--- src/rtl/nas_vid_capture.sv ---
// Nascom 2 composite video capture: separates h/v sync by pulse width, samples
// the pixel stream and emits packed frame-buffer byte writes.
module nas_vid_capture #(
    parameter int HSYNC_MIN    = 32,
    parameter int VSYNC_MIN    = 400,
    parameter int H_START      = 160,
    parameter int H_PIXELS     = 384,
    parameter int V_START      = 20,
    parameter int V_LINES      = 224,
    parameter int LINE_TIMEOUT = 2048
) (
    input  logic        clk,
    input  logic        reset,
    input  logic        vid_sync,
    input  logic        vid_data,
    output logic        wr_en,
    output logic [13:0] wr_addr,
    output logic [7:0]  wr_data,
    output logic        frame_done,
    output logic        locked,
    output logic        sync_lost,
    output logic [8:0]  line_cnt
);

    localparam int PW = $clog2(H_PIXELS + 1);
    localparam logic [10:0] HS_MIN  = 11'(HSYNC_MIN);
    localparam logic [10:0] VS_MIN  = 11'(VSYNC_MIN);
    localparam logic [11:0] HSTART  = 12'(H_START);
    localparam logic        HPAR    = 1'(H_START % 2);
    localparam logic [PW-1:0] HPIX  = PW'(H_PIXELS);
    localparam logic [PW-1:0] HLAST = PW'(H_PIXELS - 1);
    localparam logic [8:0]  VFIRST  = 9'(V_START);
    localparam logic [8:0]  VLAST   = 9'(V_START + V_LINES - 1);
    localparam logic [8:0]  YLAST   = 9'(V_LINES - 1);
    localparam logic [13:0] BPL     = 14'(H_PIXELS / 8);
    localparam logic [11:0] TO_LAST = 12'(LINE_TIMEOUT - 1);

    typedef enum logic [1:0] {SEEK, LINES, ACTIVE} state_t;
    state_t state, state_nx;

    logic          sync_r, data_r, sync_q;
    logic [10:0]   low_cnt;
    logic [11:0]   to_cnt;
    logic [11:0]   h_cnt;
    logic [PW-1:0] pix_cnt;
    logic [7:0]    shreg;

    logic       rise, vs_ev, hs_ev, any_ev, tmo_hit;
    logic       sample, byte_full, write, start_line;
    logic [8:0] line_nx, y;
    logic       nx_in_range;

    assign rise    = sync_r & ~sync_q;
    assign vs_ev   = rise && (low_cnt >= VS_MIN);
    assign hs_ev   = rise && (low_cnt >= HS_MIN) && (low_cnt < VS_MIN);
    assign any_ev  = vs_ev | hs_ev;
    assign tmo_hit = (state != SEEK) && (to_cnt == TO_LAST) && !any_ev;

    assign line_nx     = (line_cnt == 9'd511) ? 9'd511 : line_cnt + 9'd1;
    assign nx_in_range = (line_nx >= VFIRST) && (line_nx <= VLAST);
    assign start_line  = (state != SEEK) && hs_ev && nx_in_range;
    assign y           = line_cnt - VFIRST;

    // Sampling pauses while sync is low, so a sync pulse that lands mid-line
    // never completes a byte with blanking-level pixels.
    assign sample    = (state == ACTIVE) && sync_r && (h_cnt >= HSTART) &&
                       (h_cnt[0] == HPAR) && (pix_cnt < HPIX);
    assign byte_full = sample && (pix_cnt[2:0] == 3'd7);
    assign write     = byte_full && !any_ev && !tmo_hit;
    assign locked    = (state != SEEK);

    always_ff @(posedge clk) begin
        if (reset) state <= SEEK;
        else       state <= state_nx;
    end

    always_comb begin
        state_nx = state;
        case (state)
            SEEK:   if (vs_ev) state_nx = LINES;
            LINES: begin
                if (vs_ev)           state_nx = LINES;
                else if (start_line) state_nx = ACTIVE;
            end
            ACTIVE: begin
                if (vs_ev)                 state_nx = LINES;
                else if (hs_ev)            state_nx = nx_in_range ? ACTIVE : LINES;
                else if (pix_cnt == HPIX)  state_nx = LINES;
            end
            default: state_nx = SEEK;
        endcase
        if (tmo_hit) state_nx = SEEK;
    end

    always_ff @(posedge clk) begin
        if (reset) begin
            sync_r     <= 1'b0;
            data_r     <= 1'b0;
            sync_q     <= 1'b0;
            low_cnt    <= '0;
            to_cnt     <= '0;
            h_cnt      <= '0;
            pix_cnt    <= '0;
            shreg      <= '0;
            line_cnt   <= '0;
            sync_lost  <= 1'b0;
            wr_en      <= 1'b0;
            wr_addr    <= '0;
            wr_data    <= '0;
            frame_done <= 1'b0;
        end else begin
            sync_r <= vid_sync;
            data_r <= vid_data;
            sync_q <= sync_r;

            if (sync_r)                 low_cnt <= '0;
            else if (low_cnt != 11'h7FF) low_cnt <= low_cnt + 11'd1;

            if (any_ev)                 to_cnt <= '0;
            else if (to_cnt != 12'hFFF) to_cnt <= to_cnt + 12'd1;

            if (vs_ev)                        line_cnt <= '0;
            else if (hs_ev && state != SEEK)  line_cnt <= line_nx;

            if (vs_ev)        sync_lost <= 1'b0;
            else if (tmo_hit) sync_lost <= 1'b1;

            if (start_line) begin
                h_cnt   <= '0;
                pix_cnt <= '0;
                shreg   <= '0;
            end else begin
                if (state == ACTIVE && h_cnt != 12'hFFF) h_cnt <= h_cnt + 12'd1;
                if (sample) begin
                    pix_cnt <= pix_cnt + PW'(1);
                    shreg   <= {shreg[6:0], data_r};
                end
            end

            wr_en      <= write;
            frame_done <= write && (pix_cnt == HLAST) && (y == YLAST);
            if (write) begin
                wr_data <= {shreg[6:0], data_r};
                wr_addr <= 14'(y) * BPL + 14'(pix_cnt >> 3);
            end
        end
    end

endmodule

--- config.mk ---
export PLATFORM = asap7
export DESIGN_NAME = nas_vid_capture
export DESIGN_NICKNAME = d
export VERILOG_FILES = /design/src/rtl/nas_vid_capture.sv
export SDC_FILE = /design/constraint.sdc
export NUM_CORES = 1
export LEC_CHECK = 0
export BUFFER_PORTS_ARGS = -buffer_cell BUFx2_ASAP7_75t_R
export CORE_ASPECT_RATIO = 1.4
export CORE_MARGIN = 3
export CORE_UTILIZATION = 35
export CORNER = BC
export CTS_CLUSTER_SIZE = 12
export DETAILED_ROUTE_END_ITERATION = 16
export GPL_ROUTABILITY_DRIVEN = 0
export PLACE_DENSITY = 0.64
export SYNTH_ARGS = -nofsm -noshare
export SYNTH_HDL_FRONTEND = slang
export SYNTH_SLANG_ARGS = --single-unit
--- constraint.sdc ---
# times in ps, capacitances in fF
create_clock -name clk -period 1015 [get_ports clk]
set_clock_uncertainty 15 [all_clocks]
set_input_delay 101.5 -clock clk [delete_from_list [all_inputs] [get_ports clk]]
set_output_delay 101.5 -clock clk [all_outputs]
set_load 5 [all_outputs]
==> summary.txt, run 1 <==
STA
  – Hold Fails Final Rpt: 0
  – Setup slack after layout: 635 ps
  – Setup TNS: 0 ps
  – Max-slew violations: 0
  – Measured slew at the worst slew-check pin: 179 ps
  – Hold WS: 28.9 ps
  – Final worst path period need: 380 ps
  – Final setup viols: 0
  – Unrepaired setup endpoints after global routing: false
  – FMAX: 2630 MHz
  – Slew headroom: 44.1%
  – Final period util: 37.5%

Drt
  – Post-DR wirelength/cell: 1.83 um
  – Via density: 6.54
  – DR WL M4: 79 um
  – Routed Antenna Nets: 0
  – First DRT Iteration DRCs: 149
  – Drt total wl: 1280 um
  – Vias: 4568
  – # DRC: 0
  – Top layer in use: M5
  – DRT Pass-1 Iters: 4
  – M2 wire length: 492 um
  – WL M3: 661 um

Synthesis
  – Synth Register Bits: 90
  – FFs w/ async S/R, synth: 0%
  – Syn_nets: 556
  – Xor/xnor share of the synthesized area: 7.99%
  – Synth Area per Inst: 0.128 um^2
  – Post-synthesis cell area: 70.2 um^2
  – Top-area cell type share of the netlist area: 37.4%
  – Ys Warns: 1
  – Synthesized instance count: 550
  – Synth area leaders: DFFHQNx1, OA211x2, NAND2x1
  – Post-synthesis compound-gate area fraction: 17.6%
  – Post-synthesis sequential area ratio: 37.4%
  – Post-synthesis simple-gate area fraction: 28.9%
  – Most common flop cell mapped by yosys: DFFHQNx1
  – Adder-Cell Fraction of Synth Area: 0.581%
  – Number of distinct library cells after synthesis: 32
  – Largest area contributor in the netlist: DFFHQNx1
  – Combinational family with the most area after synthesis: simple AND/OR/NAND/NOR gates

CTS
  – CTS clk-pin slew, worst paths: 24 ps
  – Post-CTS Resized: 0
  – Clock buffer depth: 2
  – Setup Buffers After CTS: 0
  – CTS Root Cell: BUFx4
  – Clk Latency, worst-skew pair: 51 ps
  – H-Tree Depth: 3
  – Hold_buf cts: 0
  – CTS tree: done
  – Clock Sinks: 90
  – TritonCTS Buffers: 9

Hold path
  – Worst min path class: reg -> reg

Critical path
  – Most used cell, CP: AND5x1
  – Nature of the critical path endpoint: register
  – Crit-path cells: INVx1, OA21x2, AO21x1, FAx1, XOR2x2, XNOR2x2, AND5x1, OR5x1, AND3x1, AND5x1, AO211x2
  – Critical path type: reg -> reg
  – Slowest-stage cell, CP: DFFHQNx1
  – CP Launch Type: register
  – CP delay by family, top: simple AND/OR/NAND/NOR gates
  – CP Buf/Inv Count: 1
  – CP arrival: 408 ps
  – Worst stage delay on the critical path: 77 ps
  – Worst Path Required: 1043 ps
  – CP max FO: 16

Global route
  – First-pass GRT wire length: 2090 um
  – Largest net degree at the start of global routing: 28
  – Gr ovfl total: 0
  – Total global-route track usage: 3.90%
  – Vias in the first global route: 4314

Finish
  – Synth-to-layout area growth: 10.1%
  – Final Util: 39.3%
  – Share of cells above drive strength 1: 34.2%
  – Nets: 577
  – Commonest non-fill, non-tap cell in the layout: DFFHQNx1
  – ANT cells: 0
  – Most frequent cells in the layout: DFFHQNx1, INVx1, NAND2x1

Floorplanning
  – Starting Density: 35.7%
  – Ports: 39
  – Die X: 18.0 um
  – Row count: 61
  – Die area: 409 um^2
  – Die height: 22.8 um
  – Core area: 197 um^2

Status
  – Status: completed

Placement
  – Setup WS pre-CTS: 635 ps
  – # port buffers: 38
  – Hpwl dp: 973 um

Pwr
  – IR Drop Worst-Case VDD: 0.920 mV
  – Lkg Pwr: 49.9 nW
  – PwrDens: 3190 nW/um^2

Job
  – Max Cap Viol: 0
worst register-to-register path, delay by kind of cell (launching register included):
family / cells / stage delay (ps)
buffers and inverters: 1 / 28
xor gates and xnor gates: 2 / 52
and+or+nand+nor: 4 / 124
DFF: 1 / 77
AOI/OAI and AO/OA: 3 / 58
adders and majority gates: 1 / 18
layer usage:
layer / track usage, % / up-vias
M2: 7.94 / 2450
M3: 8.33 / 185
M7: 0 / -
M5: 1.56 / 0
M4: 0.984 / 38
M1: - / 1895
M6: 0 / 0
synth_stat cells, types with 3 or more instances:
cell type and count:
DFFHQNx1 90, OR4x1 12, NAND3x1 4, BUFx3 3, OAI21x1 16, NAND2x1 47, OR2x2 14, AND4x1 4
AND5x1 5, XNOR2x2 18, NOR2x1 25, BUFx2 23, AOI211x1 7, AND3x1 26, AO21x1 23, XOR2x2 17
INVx1 70, OA21x2 11, OR5x1 9, OR3x1 31, OA211x2 40, AND2x2 38
report_power, final:
part           leakage, nW  switching (W)  internal (W)
sequential            14.8    0.000000866      0.000134
clock                 2.05      0.0000544     0.0000522
combinational         33.0     0.00000361    0.00000218
total                 49.9      0.0000589      0.000188
worst paths after layout:
check,from,endpoint,slack [ps],cells past startpoint
setup / recovery,line_cnt[2]$_SDFFE_PP0P_,wr_addr[11]$_SDFFE_PP0P_,635,11
hold / removal,wr_addr[12]$_SDFFE_PP0P_,wr_addr[12]$_SDFFE_PP0P_,29,2
setup reg to reg,line_cnt[2]$_SDFFE_PP0P_,wr_addr[11]$_SDFFE_PP0P_,635,11
hold reg to reg,wr_addr[12]$_SDFFE_PP0P_,wr_addr[12]$_SDFFE_PP0P_,29,2
through the flow:
step | power [W] | cells | area (um^2)
2_1_floorplan | 0.000145 | 550 | 70.2
3_3_place_gp | 0.000146 | 682 | 74.3
3_5_place_dp | 0.000146 | 682 | 74.3
4_1_cts | 0.000248 | 698 | 77.3
5_1_grt | 0.000253 | 698 | 77.3
6_report | 0.000247 | 698 | 77.3
kinds of logic after synthesis:
kind of cell | count (synthesis)
flip-flops | 90
adder cells (fa/ha/maj) | 2
XOR/XNOR | 35
buffers and inverters | 98
AO/OA/AOI/OAI | 106
AND/OR/NAND/NOR | 219
registers in the layout (all words and copies together) (netlist names):
signal and count:
wr_addr 14, h_cnt 12, to_cnt 12, low_cnt 11
line_cnt 9, pix_cnt 9, wr_data 8, shreg 7
state 2, data_r 1, frame_done 1, sync_lost 1
sync_q 1, sync_r 1, wr_en 1
area by class of cell:
cell class | instances | area, um^2
clock inverters | 5 | 1.20
fillers | 973 | 119
repair buffers | 38 | 2.77
clock buffers | 11 | 1.79
well taps | 122 | 3.56
flip-flops and latches | 90 | 26.2
multi-input cells | 362 | 38.7
inverters | 70 | 3.06
No activity file was read; power rests on OpenSTA's default activity.
==> run 2, diff against run 1 <==
==> constraint.sdc (replaced) <==
# times in ps, capacitances in fF
create_clock -name clk -period 380 [get_ports clk]
set_clock_uncertainty 15 [all_clocks]
set_input_delay 38 -clock clk [delete_from_list [all_inputs] [get_ports clk]]
set_output_delay 38 -clock clk [all_outputs]
set_load 5 [all_outputs]
==> run 2 against run 1 <==
- flip-flop and latch count is the same
- core utilization is 0.097 points higher
- maximum frequency up 12%
- setup slack lost 600 ps
- clock-buffer cell count decreased by 1
- combinational power rose to 2.8 times the previous value
- first-iteration DRC count decreased by 28%
- critical path type unchanged
- largest cell class unchanged
==> summary.txt, run 2 (synthesized netlist as in run 1, its figures left out) <==
Finish
  – Biggest regs: wr_addr: 14 flops, h_cnt: 12 flops, to_cnt: 12 flops
  – Biggest register: wr_addr
  – Synth-to-layout area growth: 10.4%
  – ANT cells: 0 (unchanged)
  – Final Util: 39.4% (+0.097 points)
  – Most frequent cells in the layout: DFFHQNx1, INVx1, NAND2x1
  – Max reg flops: 14 (unchanged)
  – Nets: 590 (+2.3%)
  – Share of cells above drive strength 1: 35.7% (+1.5 points)
  – Cell Count, Final, Fillers Out: 711 (+1.9%)
  – Commonest non-fill, non-tap cell in the layout: DFFHQNx1

Drt
  – DR WL M4: 70 um (-11%)
  – Routed Antenna Nets: 0 (unchanged)
  – Vias: 4578 (+0.22%)
  – Drt total wl: 1290 um (+0.78%)
  – Post-DR wirelength/cell: 1.81 um (-1.1%)
  – First DRT Iteration DRCs: 107 (-28%)
  – # DRC: 0 (unchanged)
  – Via density: 6.44 (-1.6%)
  – M2 wire length: 501 um (+1.8%)
  – WL M3: 684 um (+3.5%)
  – DRT Pass-1 Iters: 3 (-1)

Critical path
  – Slowest-stage cell, CP: DFFHQNx1
  – CP arrival: 367 ps (-41 ps)
  – Worst Path Required: 407 ps (-636 ps)
  – Nature of the critical path endpoint: register
  – CP delay by family, top: simple AND/OR/NAND/NOR gates
  – CP max FO: 6 (-10)
  – Worst stage delay on the critical path: 51 ps (-26 ps)
  – Critical path type: reg -> reg
  – Crit-path cells: AND2x2, XNOR2x2, FAx1, XOR2x2, XNOR2x2, AND5x1, OR5x1, AND3x1, AND5x1, AO211x2
  – Setup slack, reg-to-reg: 40 ps (-595 ps)
  – CP Launch Type: register
  – CP Buf/Inv Count: 0 (-1)

CTS
  – CTS tree: done
  – H-Tree Depth: 3 (unchanged)
  – TritonCTS Buffers: 9 (unchanged)
  – CTS clk-pin slew, worst paths: 25 ps (about the same)
  – CTS Root Cell: BUFx4
  – Post-CTS Resized: 0 (unchanged)
  – Clock Sinks: 90 (unchanged)
  – Clk Latency, worst-skew pair: 50 ps (about the same)
  – Clock buffer depth: 2 (unchanged)

Floorplanning
  – Die area: 409 um^2 (unchanged)
  – Core area: 197 um^2 (unchanged)
  – Die height: 22.8 um (unchanged)
  – Die X: 18.0 um (unchanged)
  – Starting Density: 35.7% (unchanged)
  – Ports: 39 (unchanged)
  – Row count: 61 (unchanged)

Pwr
  – Int Power: 0.000467 W (+150%)
  – P_sw: 0.000150 W (+160%)
  – PwrDens: 7960 nW/um^2 (+150%)
  – Lkg Pwr: 50.7 nW (+1.8%)
  – Comb pwr share: 2.7% (+0.3 points)
  – IR Drop Worst-Case VDD: 1.99 mV (+120%)
  – Sequential power share: 58.2% (+3.8 points)
  – Sw frac: 24.4% (+0.51 points)
  – Clk network pwr share: 39.1% (-4.1 points)

Status
  – Status: completed

STA
  – Final setup viols: 0 (unchanged)
  – Final worst path period need: 340 ps (-39.9 ps)
  – Final period util: 89.6% (+52 points)
  – Max-slew violations: 0 (unchanged)
  – Setup TNS: 0 ps (unchanged)
  – Unrepaired setup endpoints after global routing: false
  – FMAX: 2940 MHz (+12%)
  – Slew headroom: 61.8% (+18 points)
  – Hold Fails Final Rpt: 0 (unchanged)
  – Measured slew at the worst slew-check pin: 122 ps (-56.6 ps)

Global route
  – Largest net degree at the start of global routing: 28 (unchanged)
  – Total global-route track usage: 3.81% (-0.084 points)
  – Vias in the first global route: 4366 (+1.2%)
  – Gr ovfl total: 0 (unchanged)
  – First-pass GRT wire length: 2070 um (-0.81%)

Placement
  – Cell count after placement: 690 (+1.2%)
  – # port buffers: 38 (unchanged)
  – Hpwl dp: 992 um (+1.9%)

Job
  – Max Cap Viol: 0 (unchanged)

Hold path
  – Worst min path class: in -> reg
run 2: cell count changes in the layout (fill, tap and decap cells not counted):
cell | previous run | this run
BUFx2 | 38 | 43
BUFx24 | 2 | 1
BUFx3 | 0 | 8
CKINVDCx6p67 | 2 | 0
INVx3 | 1 | 3
INVx6 | 0 | 1
run 2: worst paths after layout:
kind                       startpoint                  endpoint  cells after the start
max          line_cnt[3]$_SDFFE_PP0P_  wr_addr[11]$_SDFFE_PP0P_                     10
min                          vid_data         data_r$_SDFF_PP0_                      4
max reg2reg  line_cnt[3]$_SDFFE_PP0P_  wr_addr[11]$_SDFFE_PP0P_                     10
min reg2reg  wr_addr[12]$_SDFFE_PP0P_  wr_addr[12]$_SDFFE_PP0P_                      2
run 2: routing by layer:
layer / track usage (%) / share of wire [%] / vias up
M6: 0 / 0 / 0
M1: - / - / 1921
M7: 0 / 0 / -
M4: 1.03 / 5.4 / 36
M5: 1.13 / 2.5 / 0
M3: 8.46 / 53 / 144
M2: 7.69 / 39 / 2477
run 2: power groups by stage:
stage	clock [W]	combinational, W	sequential, W
CTS	0.000244	0.0000167	0.000359
detailed placement	0	0.0000155	0.000374
global route	0.000254	0.0000175	0.000359
floorplan	0	0.0000147	0.000373
global placement	0	0.0000153	0.000374
finish	0.000241	0.0000165	0.000359
run 2: final cells by class:
type | count | area [um^2]
clock inverter | 6 | 0.758
multi-input combinational | 362 | 38.7
clock buffer | 10 | 1.36
tap | 122 | 3.56
sequential | 90 | 26.2
timing repair buffer | 51 | 3.83
inverter | 70 | 3.06
fill | 962 | 119
run 2: repair_timing:
action                    CTS  global route
setup buffers               0             0
hold endpoints to repair    5             0
hold buffers                5             0
run 2: metrics by stage:
stage | hold slack, ps | worst slack (ps) | power [W] | cell area, um^2
after floorplan | 25.2 | 26.1 | 0.000388 | 70.2
after global placement | 30.5 | 43.5 | 0.000389 | 75.0
after detailed placement | 30.2 | 39.4 | 0.000389 | 75.0
after CTS | 4.97 | 41.1 | 0.000620 | 77.5
after global routing | 4.37 | 32.5 | 0.000631 | 77.5
final | 5.91 | 39.5 | 0.000617 | 77.5
run 2: worst register-to-register path, delay by kind of cell, from the launching register on:
kind / cells / stage delay (ps)
AOI/OAI and AO/OA: 1 / 19
xor gates and xnor gates: 3 / 80
adders and majority gates: 1 / 19
DFF: 1 / 51
and+or+nand+nor: 5 / 148
==> run 3, diff against run 2 <==
--- a/config.mk
+++ b/config.mk
@@ -8,12 +8,12 @@
 export BUFFER_PORTS_ARGS = -buffer_cell BUFx2_ASAP7_75t_R
 export CORE_ASPECT_RATIO = 1.4
 export CORE_MARGIN = 3
-export CORE_UTILIZATION = 35
+export CORE_UTILIZATION = 61
 export CORNER = BC
 export CTS_CLUSTER_SIZE = 12
 export DETAILED_ROUTE_END_ITERATION = 16
 export GPL_ROUTABILITY_DRIVEN = 0
-export PLACE_DENSITY = 0.64
+export PLACE_DENSITY = 0.93
 export SYNTH_ARGS = -nofsm -noshare
 export SYNTH_HDL_FRONTEND = slang
 export SYNTH_SLANG_ARGS = --single-unit
==> run 3 against run 2 <==
- sequential share of layout area grew 0.48 points
- non-clock buffer count shrank 1
- final area shrank 1.4%
- wire length shrank 2.1%
- setup slack lost 4.4 ps
- flip-flop and latch count is the same
- clock power shrank 14%
- cell count shrank 4.4%
- die area shrank 31%
- power shrank 5.6%
- combinational power is essentially flat
- core utilization grew 29 points
- largest power group unchanged
==> summary.txt, run 3 (synthesized netlist as in run 1, its figures left out) <==
Drt
  – WL M3: 695 um (+1.6%)
  – DRT Pass-1 Iters: 4 (+1)
  – Via density: 7.06 (+9.6%)
  – Drt total wl: 1260 um (-2.1%)
  – Vias: 4799 (+4.8%)
  – First DRT Iteration DRCs: 152 (+42%)
  – # DRC: 0 (unchanged)
  – Post-DR wirelength/cell: 1.85 um (+2.4%)
  – M2 wire length: 432 um (-14%)
  – Routed Antenna Nets: 0 (unchanged)
  – DR WL M4: 108 um (+54%)

Finish
  – Most frequent cells in the layout: DFFHQNx1, INVx1, NAND2x1
  – Biggest register: wr_addr
  – Synth-to-layout area growth: 8.83%
  – Commonest non-fill, non-tap cell in the layout: DFFHQNx1
  – Nets: 589 (-0.17%)
  – Max reg flops: 14 (unchanged)
  – Final Util: 68.2% (+29 points)
  – Cell Count, Final, Fillers Out: 680 (-4.4%)
  – # fillers: 541 (-44%)
  – Biggest regs: wr_addr: 14 flops, h_cnt: 12 flops, to_cnt: 12 flops
  – Share of cells above drive strength 1: 35.5% (-0.11 points)
  – ANT cells: 0 (unchanged)

Critical path
  – Crit-path cells: INVx1, OA21x2, AO21x1, FAx1, XOR2x2, XNOR2x2, AND5x1, OR5x1, AND3x1, AND5x1, AO211x2
  – Critical path type: reg -> reg
  – CP max FO: 6 (unchanged)
  – Nature of the critical path endpoint: register
  – CP arrival: 371 ps (+3 ps)
  – CP Launch Type: register
  – Worst stage delay on the critical path: 50 ps (about the same)
  – Slowest-stage cell, CP: DFFHQNx1
  – Worst Path Required: 406 ps (about the same)
  – Most used cell, CP: AND5x1

STA
  – Max-slew violations: 0 (unchanged)
  – Final worst path period need: 345 ps (+4.38 ps)
  – Unrepaired setup endpoints after global routing: false
  – Slew headroom: 62.9% (+1.1 points)
  – Final period util: 90.8% (+1.2 points)
  – Final setup viols: 0 (unchanged)
  – Measured slew at the worst slew-check pin: 119 ps (-3.51 ps)
  – Hold WS: 6.95 ps (+1.04 ps)
  – FMAX: 2900 MHz (-1.3%)
  – Setup TNS: 0 ps (unchanged)
  – Hold Fails Final Rpt: 0 (unchanged)

CTS
  – Setup Buffers After CTS: 0 (unchanged)
  – CTS Root Cell: BUFx4
  – CTS clk-pin slew, worst paths: 22 ps (-3 ps)
  – Clk Latency, worst-skew pair: 49 ps (about the same)
  – H-Tree Depth: 3 (unchanged)
  – Clock Sinks: 90 (unchanged)
  – TritonCTS Buffers: 9 (unchanged)
  – Clock buffer depth: 2 (unchanged)
  – CTS tree: done

Floorplanning
  – Starting Density: 62.7% (+27 points)
  – Die X: 15.1 um (-16%)
  – Ports: 39 (unchanged)
  – Die height: 18.7 um (-18%)
  – Row count: 46 (-25%)
  – Core area: 112 um^2 (-43%)
  – Die area: 282 um^2 (-31%)

Pwr
  – Lkg Pwr: 50.3 nW (-0.93%)
  – IR Drop Worst-Case VDD: 2.94 mV (+47%)
  – Int Power: 0.000436 W (-6.5%)
  – Sw frac: 25.1% (+0.72 points)
  – PnR Total Power: 0.000582 W (-5.6%)
  – P_sw: 0.000146 W (-2.8%)
  – PwrDens: 7620 nW/um^2 (-4.3%)
  – Sequential power share: 61.6% (+3.4 points)
  – Comb pwr share: 2.8% (about the same)
  – Clk network pwr share: 35.5% (-3.6 points)

Hold path
  – Worst min path class: in -> reg

Global route
  – Largest net degree at the start of global routing: 28 (unchanged)
  – Gr ovfl total: 0 (unchanged)
  – Total global-route track usage: 5.45% (+1.6 points)
  – Vias in the first global route: 4553 (+4.3%)
  – First-pass GRT wire length: 2070 um (about the same)

Placement
  – Hpwl dp: 967 um (-2.6%)
  – Cell count after placement: 659 (-4.5%)
  – # port buffers: 38 (unchanged)

Job
  – Max Cap Viol: 0 (unchanged)

Status
  – Status: completed
## run 3: timing repair
action | CTS | global route
endpoints found under the hold margin | 5 | 0
setup endpoints to repair | 0 | 0
hold buffers | 5 | 0
resized for setup | 0 | 0
## run 3: through the flow
stage / worst slack (ps) / instance area (um^2)
detailed placement: 35.6 / 74.1
global route: 29.0 / 76.4
finish: 35.1 / 76.4
floorplan: 26.1 / 70.2
CTS: 36.6 / 76.4
global placement: 44.3 / 74.1
## run 3: metal layers
layer / part of all wire, % / track usage, % / up-vias
M1: - / - / 1919
M4: 8.6 / 1.71 / 31
M6: 0 / 0 / 0
M3: 55 / 12.4 / 264
M5: 2.0 / 1.15 / 0
M2: 34 / 10.7 / 2585
M7: 0 / 0 / -
## run 3: worst max-delay path, delay by kind of cell, from the launching register on
family                     cells  cell delay (ps)
buffers and inverters          1               19
DFF                            1               50
adders and majority gates      1               19
xor gates and xnor gates       2               52
AOI/OAI and AO/OA              3               56
and+or+nand+nor                4              123
## run 3: path summary, 6_finish.rpt
check | start | end | slack, ps | depth (start not counted)
max | line_cnt[2]$_SDFFE_PP0P_ | wr_addr[11]$_SDFFE_PP0P_ | 35 | 11
min | vid_data | data_r$_SDFF_PP0_ | 7 | 4
max reg2reg | line_cnt[2]$_SDFFE_PP0P_ | wr_addr[11]$_SDFFE_PP0P_ | 35 | 11
min reg2reg | wr_addr[12]$_SDFFE_PP0P_ | wr_addr[12]$_SDFFE_PP0P_ | 29 | 2
## run 3: cell type report
type	count	area [um^2]	area share, %
Clock buffer	10	0.991	1.30
Timing Repair Buffer	50	3.75	4.90
Inverter	70	3.06	4.01
Tap cell	92	2.68	3.51
Clock inverter	6	1.01	1.32
Sequential cell	90	26.2	34.3
Multi-Input combinational cell	362	38.7	50.6
## run 3: power groups by stage
stage / clock network [W] / logic, W / registers, W
final: 0.000207 / 0.0000165 / 0.000359
after global routing: 0.000221 / 0.0000172 / 0.000359
after CTS: 0.000209 / 0.0000165 / 0.000359
after detailed placement: 0 / 0.0000153 / 0.000374
after global placement: 0 / 0.0000151 / 0.000374
after floorplan: 0 / 0.0000147 / 0.000373
